[config.mk]
export PLATFORM = ihp-sg13g2
export DESIGN_NAME = issue_ctrl
export DESIGN_NICKNAME = d
export VERILOG_FILES = /design/src/rtl/issue_ctrl_pkg.sv /design/src/rtl/issue_timeout_ctr.sv /design/src/rtl/issue_ctrl.sv
export SDC_FILE = /design/constraint.sdc
export NUM_CORES = 1
export LEC_CHECK = 0
export BUFFER_PORTS_ARGS = -buffer_cell sg13g2_buf_2
export CORE_MARGIN = 17
export CORE_UTILIZATION = 54
export CTS_CLUSTER_DIAMETER = 80
export CTS_CLUSTER_SIZE = 7
export DETAILED_ROUTE_END_ITERATION = 8
export HOLD_SLACK_MARGIN = 0.06
export PLACE_DENSITY = 0.94
export SYNTH_ARGS = -nofsm -noshare
export SYNTH_HDL_FRONTEND = slang
export SYNTH_SLANG_ARGS = --single-unit
[constraint.sdc]
create_clock -name clk -period 2.7 [get_ports clk]
set_input_delay 0.54 -clock clk [delete_from_list [all_inputs] [get_ports clk]]
set_output_delay 0.54 -clock clk [all_outputs]
set_load 0.1 [all_outputs]
[src/rtl/issue_ctrl_pkg.sv]
// Shared definitions for the issue controller: the decoded opcode set,
// the controller state and unit-select encodings, default timing limits,
// and the opcode-to-unit routing function.
package issue_ctrl_pkg;

  // Decoded operation. Codes 4'hA..4'hF are undefined and are routed to the ALU.
  typedef enum logic [3:0] {
    OP_NOP   = 4'h0,
    OP_ADD   = 4'h1,
    OP_SUB   = 4'h2,
    OP_MUL   = 4'h3,
    OP_SF1   = 4'h4,
    OP_SF2   = 4'h5,
    OP_SF3   = 4'h6,
    OP_SF4   = 4'h7,
    OP_LOAD  = 4'h8,
    OP_STORE = 4'h9
  } opcode;

  typedef enum logic [1:0] {
    IDLE     = 2'd0,
    WAIT_END = 2'd1,
    DRAIN    = 2'd2,
    RESP     = 2'd3
  } issue_state_t;

  typedef enum logic [1:0] {
    U_ALU   = 2'd0,
    U_LOAD  = 2'd1,
    U_STORE = 2'd2
  } unit_sel_t;

  localparam int ISSUE_TIMEOUT   = 64;
  localparam int ISSUE_DRAIN_MAX = 3;

  // LOAD and STORE have dedicated units; everything else (NOP and
  // undefined codes included) goes to the ALU.
  function automatic unit_sel_t unit_of(input opcode op);
    case (op)
      OP_LOAD:  return U_LOAD;
      OP_STORE: return U_STORE;
      default:  return U_ALU;
    endcase
  endfunction

endpackage

[src/rtl/issue_timeout_ctr.sv]
// Clearable up-counter with a terminal-count flag.
// Ports:
//   clk, rst  clock and asynchronous active-low reset
//   clr       synchronous clear to 0 (wins over en)
//   en        count enable; the counter holds once it reaches LIMIT-1
//   tc        high while the count equals LIMIT-1
module issue_timeout_ctr #(
  parameter int LIMIT = 64
) (
  input  logic clk,
  input  logic rst,
  input  logic clr,
  input  logic en,
  output logic tc
);

  localparam int            W    = (LIMIT > 1) ? $clog2(LIMIT) : 1;
  localparam logic [W-1:0]  LAST = W'(LIMIT - 1);

  logic [W-1:0] cnt;

  // NOTE: state registers use non-blocking assignments so every flop
  // samples the pre-edge value of every other flop.
  always_ff @(posedge clk or negedge rst) begin
    if (!rst) begin
      cnt <= '0;
    end else if (clr) begin
      cnt <= '0;
    end else if (en && !tc) begin
      // Saturating: the owner leaves the counting state at terminal count,
      // so the count never wraps.
      cnt <= cnt + 1'b1;
    end
  end

  assign tc = (cnt == LAST);

endmodule

[src/rtl/issue_ctrl.sv]
// Per-core instruction issue controller. Accepts one decoded instruction,
// routes it to the ALU, load or store unit, holds that unit's start until
// its end is seen, drains the stale end flag, then presents the result on
// a valid/ready response port. A timeout aborts units that never finish.
// Ports:
//   clk, rst                      clock, asynchronous active-low reset
//   instr_valid/instr_ready       instruction handshake (ready only in IDLE)
//   instr_op/a/b/addr             decoded instruction
//   alu_op/a/b, start/end/result  ALU interface (operands held between ops)
//   ld_addr, start/end/result     load unit interface
//   st_addr, st_data, start/end   store unit interface (st_data = operand a)
//   rsp_valid/rsp_ready           response handshake
//   rsp_data/op/err               response payload
//   busy                          high whenever the controller is not IDLE
module issue_ctrl
  import issue_ctrl_pkg::*;
#(
  parameter int TIMEOUT_CYCLES = ISSUE_TIMEOUT,
  parameter int DRAIN_MAX      = ISSUE_DRAIN_MAX
) (
  input  logic        clk,
  input  logic        rst,
  input  logic        instr_valid,
  output logic        instr_ready,
  input  opcode       instr_op,
  input  logic [7:0]  instr_a,
  input  logic [7:0]  instr_b,
  input  logic [11:0] instr_addr,
  output opcode       alu_op,
  output logic [7:0]  alu_a,
  output logic [7:0]  alu_b,
  output logic        start_alu,
  input  logic        end_alu,
  input  logic [15:0] result_alu,
  output logic [11:0] ld_addr,
  output logic        start_load,
  input  logic        end_load,
  input  logic [15:0] result_load,
  output logic [11:0] st_addr,
  output logic [7:0]  st_data,
  output logic        start_store,
  input  logic        end_store,
  output logic        rsp_valid,
  input  logic        rsp_ready,
  output logic [15:0] rsp_data,
  output opcode       rsp_op,
  output logic        rsp_err,
  output logic        busy
);

  issue_state_t state, state_nxt;
  unit_sel_t    sel;
  unit_sel_t    new_sel;
  opcode        op_q;

  logic        accept;
  logic        cap_ok;
  logic        cap_to;
  logic        to_clr, to_en, to_tc;
  logic        dr_clr, dr_en, dr_tc;
  logic        end_sel;
  logic [15:0] result_sel;

  assign new_sel = unit_of(instr_op);

  // End/result of the unit latched at accept time.
  always_comb begin
    end_sel    = 1'b0;
    result_sel = 16'h0000;
    case (sel)
      U_ALU:   begin end_sel = end_alu;   result_sel = result_alu;  end
      U_LOAD:  begin end_sel = end_load;  result_sel = result_load; end
      U_STORE: begin end_sel = end_store; result_sel = 16'h0000;    end
      default: begin end_sel = 1'b0;      result_sel = 16'h0000;    end
    endcase
  end

  issue_timeout_ctr #(.LIMIT(TIMEOUT_CYCLES)) u_timeout (
    .clk (clk),
    .rst (rst),
    .clr (to_clr),
    .en  (to_en),
    .tc  (to_tc)
  );

  issue_timeout_ctr #(.LIMIT(DRAIN_MAX)) u_drain (
    .clk (clk),
    .rst (rst),
    .clr (dr_clr),
    .en  (dr_en),
    .tc  (dr_tc)
  );

  always_ff @(posedge clk or negedge rst) begin
    if (!rst) begin
      state <= IDLE;
    end else begin
      state <= state_nxt;
    end
  end

  // NOTE: every signal written here gets a default first, so no path
  // leaves one unassigned and no latch is inferred.
  always_comb begin
    state_nxt = state;
    accept    = 1'b0;
    cap_ok    = 1'b0;
    cap_to    = 1'b0;
    to_clr    = 1'b0;
    to_en     = 1'b0;
    dr_clr    = 1'b0;
    dr_en     = 1'b0;
    case (state)
      IDLE: begin
        if (instr_valid) begin
          accept    = 1'b1;
          to_clr    = 1'b1;
          state_nxt = WAIT_END;
        end
      end
      WAIT_END: begin
        // End seen on the terminal-count cycle still counts as success.
        if (end_sel) begin
          cap_ok    = 1'b1;
          dr_clr    = 1'b1;
          state_nxt = DRAIN;
        end else if (to_tc) begin
          cap_to    = 1'b1;
          state_nxt = RESP;
        end else begin
          to_en = 1'b1;
        end
      end
      DRAIN: begin
        // Absorbs the ALU's one-cycle stale end and the store unit's sticky
        // finish; leaving on the count limit is not an error.
        if (!end_sel || dr_tc) begin
          state_nxt = RESP;
        end else begin
          dr_en = 1'b1;
        end
      end
      RESP: begin
        if (rsp_ready) begin
          state_nxt = IDLE;
        end
      end
      default: state_nxt = IDLE;
    endcase
  end

  // NOTE: all operand and payload registers are reset, since the execution
  // units and the response consumer can observe them right after reset.
  always_ff @(posedge clk or negedge rst) begin
    if (!rst) begin
      sel      <= U_ALU;
      op_q     <= OP_NOP;
      alu_op   <= OP_NOP;
      alu_a    <= 8'h00;
      alu_b    <= 8'h00;
      ld_addr  <= 12'h000;
      st_addr  <= 12'h000;
      st_data  <= 8'h00;
      rsp_data <= 16'h0000;
      rsp_err  <= 1'b0;
    end else begin
      if (accept) begin
        op_q <= instr_op;
        sel  <= new_sel;
        // Only the selected unit's operands update; the others hold.
        case (new_sel)
          U_LOAD: ld_addr <= instr_addr;
          U_STORE: begin
            st_addr <= instr_addr;
            st_data <= instr_a;
          end
          default: begin
            alu_op <= instr_op;
            alu_a  <= instr_a;
            alu_b  <= instr_b;
          end
        endcase
      end
      if (cap_ok) begin
        rsp_data <= result_sel;
        rsp_err  <= 1'b0;
      end else if (cap_to) begin
        rsp_data <= 16'h0000;
        rsp_err  <= 1'b1;
      end
    end
  end

  // Starts decode straight from state so they drop asynchronously on reset.
  assign start_alu   = (state == WAIT_END) && (sel == U_ALU);
  assign start_load  = (state == WAIT_END) && (sel == U_LOAD);
  assign start_store = (state == WAIT_END) && (sel == U_STORE);

  assign instr_ready = (state == IDLE);
  assign busy        = (state != IDLE);
  assign rsp_valid   = (state == RESP);
  assign rsp_op      = op_q;

endmodule

==> out/qor.yml, run 1 <==
drt_iter0_markers: 154
detail-route-antenna-nets: 0
reg2reg_depth: 7
synth_seq_cells: 85
drive_gt1_frac: 0.341
crit_path_start_kind: "flop"
dr_wl_metal3_um: 5810
stdcell_count: 502
holdBufCountCts: 0
grt_pass1_wl_um: 22600
drc_errors: 0
final_hold_viol_count: 0
metal4_length_um: 512
worst_pin_slew_ps: 305
synthCells: 310
synth_seq_area_share: 0.604
vias: 3022
netlist.area_leader.share: 0.604
initial_core_util: 0.560
synth_comb_area_leader: "multiplexers"
fin_crit_ps: 1780
synth_fp_nets: 381
power_frac_comb: 0.454
r2r_end: "u_timeout.cnt[3]"
cts_buffer_depth: 2
violations: "max-fanout violations"
p_leak_nw: 290
r2r_slack_ps: 1100
numCtsBuffers: 17
cp.required_ps: 2160
critPathLaunch: "state[0]"
synth_area_um2: 6900
h-tree-depth: 4
cp-end-kind: "output pin"
arrival_ps: 1240
antenna_found_initial: 0
critical_path_class: "reg2out"
cts_sinks: 85
clock_tree.root_cell: "buf_4"
syn_avg_cell_area_um2: 22.3
worstReg2RegStart: "sel[0]"
p_sw_frac: 0.435
crit_fanout: 8
seq_power_share: 0.421
rsz0062_at_grt: "no"
min_period_over_period: 0.661
crit_end: "start_store"
pwr-share-clk: 0.125
tritoncts: "done"
fp.dieArea_um2: 21600
power_density_nw_per_um2: 723
yosys-top-cells-area: "dfrbpq_1 (60%), mux2_1 (15%), a21o_1 (3.5%)"
pin_count: 150
portBuffers: 149
grt_overflow_total: 0
diodes: 0
post-cts-setup-buffers: 0
synth.area.mux_share: 0.147
setup_violations: 0
dpl.hpwl_um: 11900
synth_compound_area_frac: 0.0807
gp_congestion: 0.576
yosys.area_share.simple: 0.112
finClkSkew_ps: 4.86
maxCapViolCount: 0
taps: 0
yosysTopAreaCell: "dfrbpq_1"
slew_viol_final: 0
fmax_mhz: 561
wl_per_cell_um: 29.3
first_global_vias: 3135
vias_per_cell: 6.02
final_common_cell: "buf_2"
dieHeight_um: 147
peakVddDrop_mv: 11.5
num_rows: 29
placed_cells: 474
netSwitchingPower_mw: 2.72
fp.dieW_um: 147
cts.repair.resized: 0
drt-total-wl_um: 14700
worstHoldPathType: "reg2reg"
nets: 564
slew_headroom: 0.878
layout.cells.most_common_list: "buf_2 (150), dfrbpq_1 (85), mux2_1 (56)"
cts.clk_slew.worst_paths_ps: 40
dr.pass1.iters: 4
status: "complete, but fails checks"
intPower_mw: 3.54
tns_ps: 0
core_um2: 12300
synth-xor-area-share: 0
wl_metal2_um: 8410
yosysWarnings: 1
grt_max_degree: 17
syn2layout_area_growth_pct: 25.4
drv_fanout: 1
grt_use_total: 0.0935
ys_types: 29
clock_latency_ps: 330
[cell type report]
type	instances	area (um2)
clock inverters	11	59.9
inverters	14	78.0
fillers	551	3660
multi-input cells	190	2340
flip-flops and latches	85	4160
repair buffers	185	1610
clock buffers	17	392
[registers in the layout, indices dropped and copies added, names as in the netlist]
name           flops
ld_addr           12
rsp_op             4
u_drain.cnt        2
rsp_err            1
st_addr           12
alu_b              8
st_data            8
alu_a              8
state              2
alu_op             4
sel                2
u_timeout.cnt      6
rsp_data          16
[cells in the mapped netlist]
cell type,number
a21o_1,19
a21oi_1,20
a221oi_1,1
a22oi_1,1
and2_1,20
and3_1,4
and4_1,1
buf_1,7
buf_16,2
buf_2,7
buf_4,1
buf_8,4
dfrbpq_1,85
inv_1,13
inv_2,1
mux2_1,56
nand2_1,11
nand2_2,1
nand2b_1,3
nand3_1,5
nand4_1,3
nor2_1,6
nor2_2,2
nor2b_1,4
nor3_1,3
nor4_1,16
o21ai_1,12
or2_1,1
or4_1,1
[worst max-delay path, stage by stage, from the launching register on]
cell,delay (ps)
dfrbpq_1,250
nor2b_1,270
and3_1,180
buf_2,220
[power groups by stage]
stage / logic (mW) / clock network [mW] / registers (mW)
6_report: 2.84 / 0.784 / 2.64
5_1_grt: 2.94 / 0.850 / 2.68
4_1_cts: 2.85 / 0.797 / 2.64
3_5_place_dp: 2.85 / 0 / 2.64
3_3_place_gp: 2.79 / 0 / 2.63
2_1_floorplan: 0.696 / 0 / 4.18
[metal layers]
layer   global-route usage  share of wire
Metal2               0.256           0.57
Metal3               0.131           0.39
Metal4             0.00213          0.035
Metal5                   0       0.000068
[logic make-up after synthesis]
| family | Yosys count |
|---|---|
| buf+inv | 35 |
| compound gates | 53 |
| flops | 85 |
| mux | 56 |
| simple gates | 81 |
[metrics by stage]
stage               utilization  hold WS [ps]  area [um2]  power (mW)  worst slack, ps
finish                    0.703           290        8650        6.26              916
detailed placement        0.666           281        8200        5.49              933
global placement          0.666           274        8200        5.42             1010
floorplan                     -           264        6900        4.88              612
CTS                       0.703           292        8650        6.28              903
global route              0.703           298        8650        6.47              801
[how the worst min path moves through the flow]
stage / start / to / slack (ps) / depth (start not counted)
2_1_floorplan: u_timeout.cnt[5] / u_timeout.cnt[5] / 260 / 2
6_report: u_timeout.cnt[5] / u_timeout.cnt[5] / 290 / 2
5_1_grt: rsp_err / rsp_err / 300 / 2
3_5_place_dp: u_timeout.cnt[5] / u_timeout.cnt[5] / 280 / 2
3_3_place_gp: rsp_err / rsp_err / 270 / 2
4_1_cts: u_timeout.cnt[5] / u_timeout.cnt[5] / 290 / 2
No activity file was read; power rests on OpenSTA's default activity.
==> inputs of run 2 (changes only) <==
Settings changed: CORE_UTILIZATION 54 to 46, PLACE_DENSITY 0.94 to 0.85.
Clock period 2.7 ns to 1.62 ns, I/O delays scaled along.
==> run 2 against run 1 <==
Effect of this change:
- the flow still finishes with violations (max-fanout violations)
- clock skew is 6.3 ps higher
- clock power rose by 67%
- design area grew 1.2%
- total power is 67% higher
- largest cell class unchanged
- count of clock-buffer cells in the layout is the same
- wire length shrank 0.70%
- critical path type unchanged
- cell count grew 1.6%
- critical path depth up 1
- non-clock buffer count is 8 higher
- sequential power up 66%
- largest power group unchanged
- sequential cell count is the same
- highest routed layer is now Metal4
- first-iteration DRC count is 36% lower
==> out/qor.yml, run 2 (synthesized netlist as in run 1, its figures left out) <==
tritoncts: "done"
cts_buffer_depth: 2  # unchanged
arrival_ps: 1190  # -50 ps
gr-usage-metal3: 0.130  # -0.00176
dieHeight_um: 156  # +6.4%
dpl.hpwl_um: 11800  # -1.5%
initial_core_util: 0.483  # -0.0774
drt-total-wl_um: 14600  # -0.70%
fin_crit_ps: 1510
fin_ws_ps: 105  # -811 ps
syn2layout_area_growth_pct: 26.9
crit_path_start_kind: "flop"
fp.dieArea_um2: 24500  # +13%
pin_count: 150  # unchanged
clock_tree.root_cell: "buf_4"
post-cts-setup-buffers: 0  # unchanged
seq_area_um2: 4160  # unchanged
grt_overflow_total: 0  # unchanged
detail-route-antenna-nets: 0  # unchanged
cp-end-kind: "output pin"
drt_iter0_markers: 98  # -36%
slew_headroom: 0.878  # about the same
first_global_vias: 3194  # +1.9%
violations: "max-fanout violations"
cts.clk_slew.worst_paths_ps: 40  # about the same
num_rows: 31  # +6.9%
stdcell_count: 510  # +1.6%
use_metal4: 0.000558  # -0.00157
peakVddDrop_mv: 19.2  # +67%
dr.pass1.iters: 4  # unchanged
nets: 572  # +1.4%
worstHoldPathType: "in2reg"
drv_fanout: 1  # unchanged
h-tree-depth: 4  # unchanged
layout.cells.most_common_list: "buf_2 (151), dfrbpq_1 (85), mux2_1 (56)"
setup_violations: 0  # unchanged
largest_reg_flops: 16  # unchanged
power_density_nw_per_um2: 1190  # +65%
worst_pin_slew_ps: 305  # -0.283 ps
finClkSkew_ps: 11.2  # +6.30 ps
vias_per_cell: 5.84  # -3.0%
critical_path_class: "reg2out"
final_common_cell: "buf_2"
multi_input_area_um2: 2350  # +0.46%
fin_hold_ws_ps: 166  # -124 ps
core_um2: 14300  # +16%
status: "complete, but fails checks"
placed_cells: 482  # +1.7%
final_hold_viol_count: 0  # unchanged
tns_ps: 0  # unchanged
grt_use_total: 0.0807  # -0.0128
drive_gt1_frac: 0.345  # +0.00446
top_register: "rsp_data"
use_metal2: 0.200  # -0.0554
grt_max_degree: 17  # unchanged
grt_pass1_wl_um: 22000  # -2.8%
portBuffers: 149  # unchanged
wl_per_cell_um: 28.7  # -2.3%
cts_sinks: 85  # unchanged
pre_cts_ws_ps: 161  # -772 ps
drc_errors: 0  # unchanged
p_leak_nw: 405  # +40%
crit_fanout: 8  # unchanged
fmax_mhz: 660
numCtsBuffers: 17  # unchanged
clock_latency_ps: 340  # about the same
min_period_over_period: 0.935
slew_viol_final: 0  # unchanged
cp.required_ps: 1300  # -860 ps
gp_congestion: 0.547  # -5.0%
reg_top3: "rsp_data (16), ld_addr (12), st_addr (12)"
maxCapViolCount: 0  # unchanged
reg2reg_depth: 6  # -1
taps: 0  # unchanged
busiest_layer: "Metal2"
antenna_found_initial: 0  # unchanged
diodes: 0  # unchanged
fp.dieW_um: 156  # +6.4%
min_delay_path_depth: 3  # +1
vias: 2977  # -1.5%
fillers: 721  # +31%
[run 2: cell count changes in the layout (fill, tap and decap cells not counted)]
| cell | change |
|---|---|
| nor2b_2 | +1 |
| nor3_2 | +1 |
| buf_1 | +5 |
| nor2b_1 | -1 |
| nor3_1 | -1 |
| buf_2 | +1 |
| buf_8 | +2 |
[run 2: power breakdown]
part / total (mW) / internal [mW] / switching [mW]
clock: 1.31 / 0.765 / 0.549
combinational: 4.74 / 1.10 / 3.64
sequential: 4.39 / 4.06 / 0.330
total: 10.4 / 5.92 / 4.52
[run 2: metal layers]
layer	routed length [um]	share of wire
Metal4	158	0.011
Metal5	0	0
Metal3	6600	0.45
Metal2	7860	0.54
[run 2: cell type report]
| type | count | share of cell area |
|---|---|---|
| Sequential cell | 85 | 0.476 |
| Multi-Input combinational cell | 190 | 0.269 |
| Inverter | 14 | 0.00891 |
| Clock inverter | 11 | 0.00684 |
| Clock buffer | 17 | 0.0448 |
| Timing Repair Buffer | 193 | 0.195 |
[run 2: worst paths after layout]
kind	start	end	slack, ps
min in group asynchronous	rst	state[1]	200
worst min register to register	rsp_op[0]	rsp_op[0]	280
max in group asynchronous	rst	alu_b[5]	920
worst max register to register	state[1]	alu_b[3]	200
worst min-delay path	instr_op[2]	rsp_op[2]	170
worst max-delay path	state[1]	start_load	110
[run 2: per-stage QoR]
stage               area [um2]  power, mW   util
finish                    8750       10.4  0.613
global route              8750       10.8  0.613
CTS                       8730       10.5  0.611
detailed placement        8280       9.15  0.579
global placement          8280       9.06  0.579
floorplan                 6900       8.13      -
[run 2: timing repair]
item                       4_1_cts  5_1_grt
setup endpoints to repair        0        2
hold buffers                     0        0
gates resized for setup          0        4
[run 2: worst max-delay path, stage by stage (launching register included)]
cell	delay [ps]
dfrbpq_1	240
nand2b_1	160
buf_1	170
nor3_2	130
buf_8	140
==> inputs of run 3 (changes only) <==
Settings changed: CORE_UTILIZATION 46 to 45, SYNTH_HIERARCHICAL set to 1, TNS_END_PERCENT set to 1.
==> run 3 against run 2 <==
Effect of this change:
- worst hold slack better by 14 ps
- total power grew 0.57%
- global-route usage fell by 0.32 points
- non-clock buffer count fell by 9
- first-iteration DRC count increased by 19%
- sequential cell count unchanged
- the flow still finishes with violations (max-fanout violations)
- count of clock-buffer cells in the layout is the same
- sequential power about the same
- largest cell class unchanged
- sequential share of layout area rose by 0.33 points
- cell count decreased by 1.2%
- combinational power grew 0.8%
- critical endpoint unchanged
- wire length down 4.5%
==> out/qor.yml, run 3 <==
fin_hold_ws_ps: 180  # +13.6 ps
multi_input_area_um2: 2250  # -4.5%
dpl.hpwl_um: 11500  # -2.4%
first_global_vias: 3046  # -4.6%
metal4_length_um: 127  # -20%
worstHoldPathType: "in2reg"
critical_path_class: "reg2out"
yosysTopAreaCell: "dfrbpq_1"
core_um2: 14200  # -0.39%
fmax_mhz: 665  # +0.71%
pre_cts_ws_ps: 173  # +12.5 ps
worst_pin_slew_ps: 284  # -20.8 ps
cp.required_ps: 1300  # about the same
diodes: 0  # unchanged
tritoncts: "done"
cts_buffer_depth: 2  # unchanged
cts_sinks: 85  # unchanged
clock_tree.root_cell: "buf_4"
fin_crit_ps: 1500  # -10.6 ps
rsz0062_at_grt: "no"
detail-route-antenna-nets: 0  # unchanged
status: "complete, but fails checks"
nets: 566  # -1.0%
finClkSkew_ps: 4.07  # -7.09 ps
h-tree-depth: 4  # unchanged
fp.dieArea_um2: 24300  # -0.89%
top_register: "rsp_data"
syn_avg_cell_area_um2: 22.0  # -1.1%
fillers: 735  # +1.9%
min_period_over_period: 0.929  # -0.00657
taps: 0  # unchanged
stdcell_count: 504  # -1.2%
largest_reg_flops: 16  # unchanged
final_common_cell: "buf_2"
dr.pass1.iters: 4  # unchanged
crit_path_start_kind: "flop"
synth_flop_cell: "dfrbpq_1"
ys_types: 27  # -6.9%
slew_viol_final: 0  # unchanged
placed_cells: 476  # -1.2%
cts.repair.resized: 0  # unchanged
fp.dieW_um: 156  # -0.45%
dr_wl_metal3_um: 6630  # +0.39%
crit_fanout: 6  # -2
seq_area_um2: 4160  # unchanged
netlist.area_leader.share: 0.624  # +0.0205
violations: "max-fanout violations"
synth.most_common_cell: "dfrbpq_1"
pin_count: 150  # unchanged
final_hold_viol_count: 0  # unchanged
grt_pass1_wl_um: 21000  # -4.5%
synthTopCellsByCount: "dfrbpq_1 (85), mux2_1 (67), inv_1 (29)"
yosysWarnings: 5  # +4
arrival_ps: 1180  # about the same
power_density_nw_per_um2: 1210  # +1.3%
grt_use_total: 0.0774  # -0.00324
drv_fanout: 1  # unchanged
portBuffers: 149  # unchanged
grt_max_degree: 17  # unchanged
p_leak_nw: 402  # -0.68%
clock_latency_ps: 330  # about the same
drive_gt1_frac: 0.363  # +0.0180
fin_ws_ps: 116  # +10.6 ps
vias: 2797  # -6.0%
wl_metal2_um: 7220  # -8.2%
grt_overflow_total: 0  # unchanged
synth_seq_cells: 85  # unchanged
layout.cells.most_common_list: "buf_2 (151), dfrbpq_1 (85), mux2_1 (67)"
initial_core_util: 0.469  # -0.0140
wl_per_cell_um: 27.7  # -3.3%
gp_congestion: 0.538  # -1.6%
reg_top3: "rsp_data (16), ld_addr (12), st_addr (12)"
cts.clk_slew.worst_paths_ps: 30  # about the same
antenna_found_initial: 0  # unchanged
vias_per_cell: 5.55  # -4.9%
peakVddDrop_mv: 21.4  # +12%
maxCapViolCount: 0  # unchanged
drc_errors: 0  # unchanged
drt-total-wl_um: 14000  # -4.5%
fin_util: 0.611  # -0.00179
holdBufCountCts: 0  # unchanged
num_rows: 31  # unchanged
synthCells: 303  # -2.3%
synth_seq_area_share: 0.624  # +0.0205
post-cts-setup-buffers: 0  # unchanged
numCtsBuffers: 17  # unchanged
dieHeight_um: 156  # -0.45%
slew_headroom: 0.887  # +0.00829
synth_fp_nets: 374  # -1.8%
yosys-top-cells-area: "dfrbpq_1 (62%), mux2_1 (18%), o21ai_1 (3.3%)"
synth_area_um2: 6670  # -3.3%
drt_iter0_markers: 117  # +19%
setup_violations: 0  # unchanged
syn2layout_area_growth_pct: 30.3
cp-end-kind: "output pin"
## run 3: changes by cell type after synthesis, sizes merged, moves of 3 or more
cell   previous run  this run
a21o             19         2
a21oi            20         7
and2             20         4
buf              21        11
inv              14        30
mux2             56        67
nand2            12        26
nor2              8        11
nor3              3        11
nor4             16         0
o21ai            12        24
## run 3: kinds of logic after synthesis
family                    synth area share
and+or+nand+nor                     0.0965
DFF                                  0.624
buffers and inverters               0.0430
AOI/OAI and AO/OA                   0.0519
xor gates and xnor gates           0.00218
muxes                                0.182
## run 3: worst max-delay path, cell delays in order (launching register included)
cell	delay (ps)
dfrbpq_1	210
buf_1	150
nand2_2	150
nor3_2	100
buf_2	240
## run 3: stage by stage
stage                     power, mW  TNS [ps]  instance area, um2
after floorplan                8.15      -109                6680
after global routing           10.9         0                8690
after detailed placement       9.21         0                8200
after CTS                      10.5         0                8650
final                          10.5         0                8690
after global placement         9.13         0                8200
## run 3: final timing paths
check | startpoint | cells after the start | endpoint | slack, ps
worst min register to register | rsp_err | 2 | rsp_err | 290
min in group asynchronous | rst | 1 | u_timeout/cnt[4] | 230
max in group asynchronous | rst | 3 | alu_a[2] | 960
worst min-delay path | instr_op[2] | 3 | rsp_op[2] | 180
worst max-delay path | state[0] | 4 | start_load | 120
worst max register to register | sel[0] | 7 | u_timeout/cnt[4] | 200
## run 3: routing by layer
metal | track usage | share of wire | vias to the layer above
Metal5 | 0 | 0 | -
Metal4 | 0 | 0.0091 | 0
Metal3 | 0.131 | 0.47 | 26
Metal2 | 0.184 | 0.52 | 1279
Metal1 | - | - | 1492
## run 3: power by group
| part | switching (mW) | internal [mW] | total [mW] |
|---|---|---|---|
| sequential | 0.322 | 4.09 | 4.41 |
| combinational | 3.69 | 1.09 | 4.78 |
| clock | 0.541 | 0.764 | 1.31 |
| total | 4.55 | 5.95 | 10.5 |
## run 3: layout make-up
type                            count  area share
Multi-Input combinational cell    177       0.258
Inverter                           30      0.0194
Sequential cell                    85       0.479
Timing Repair Buffer              184       0.191
Clock inverter                     11     0.00689
Clock buffer                       17      0.0451
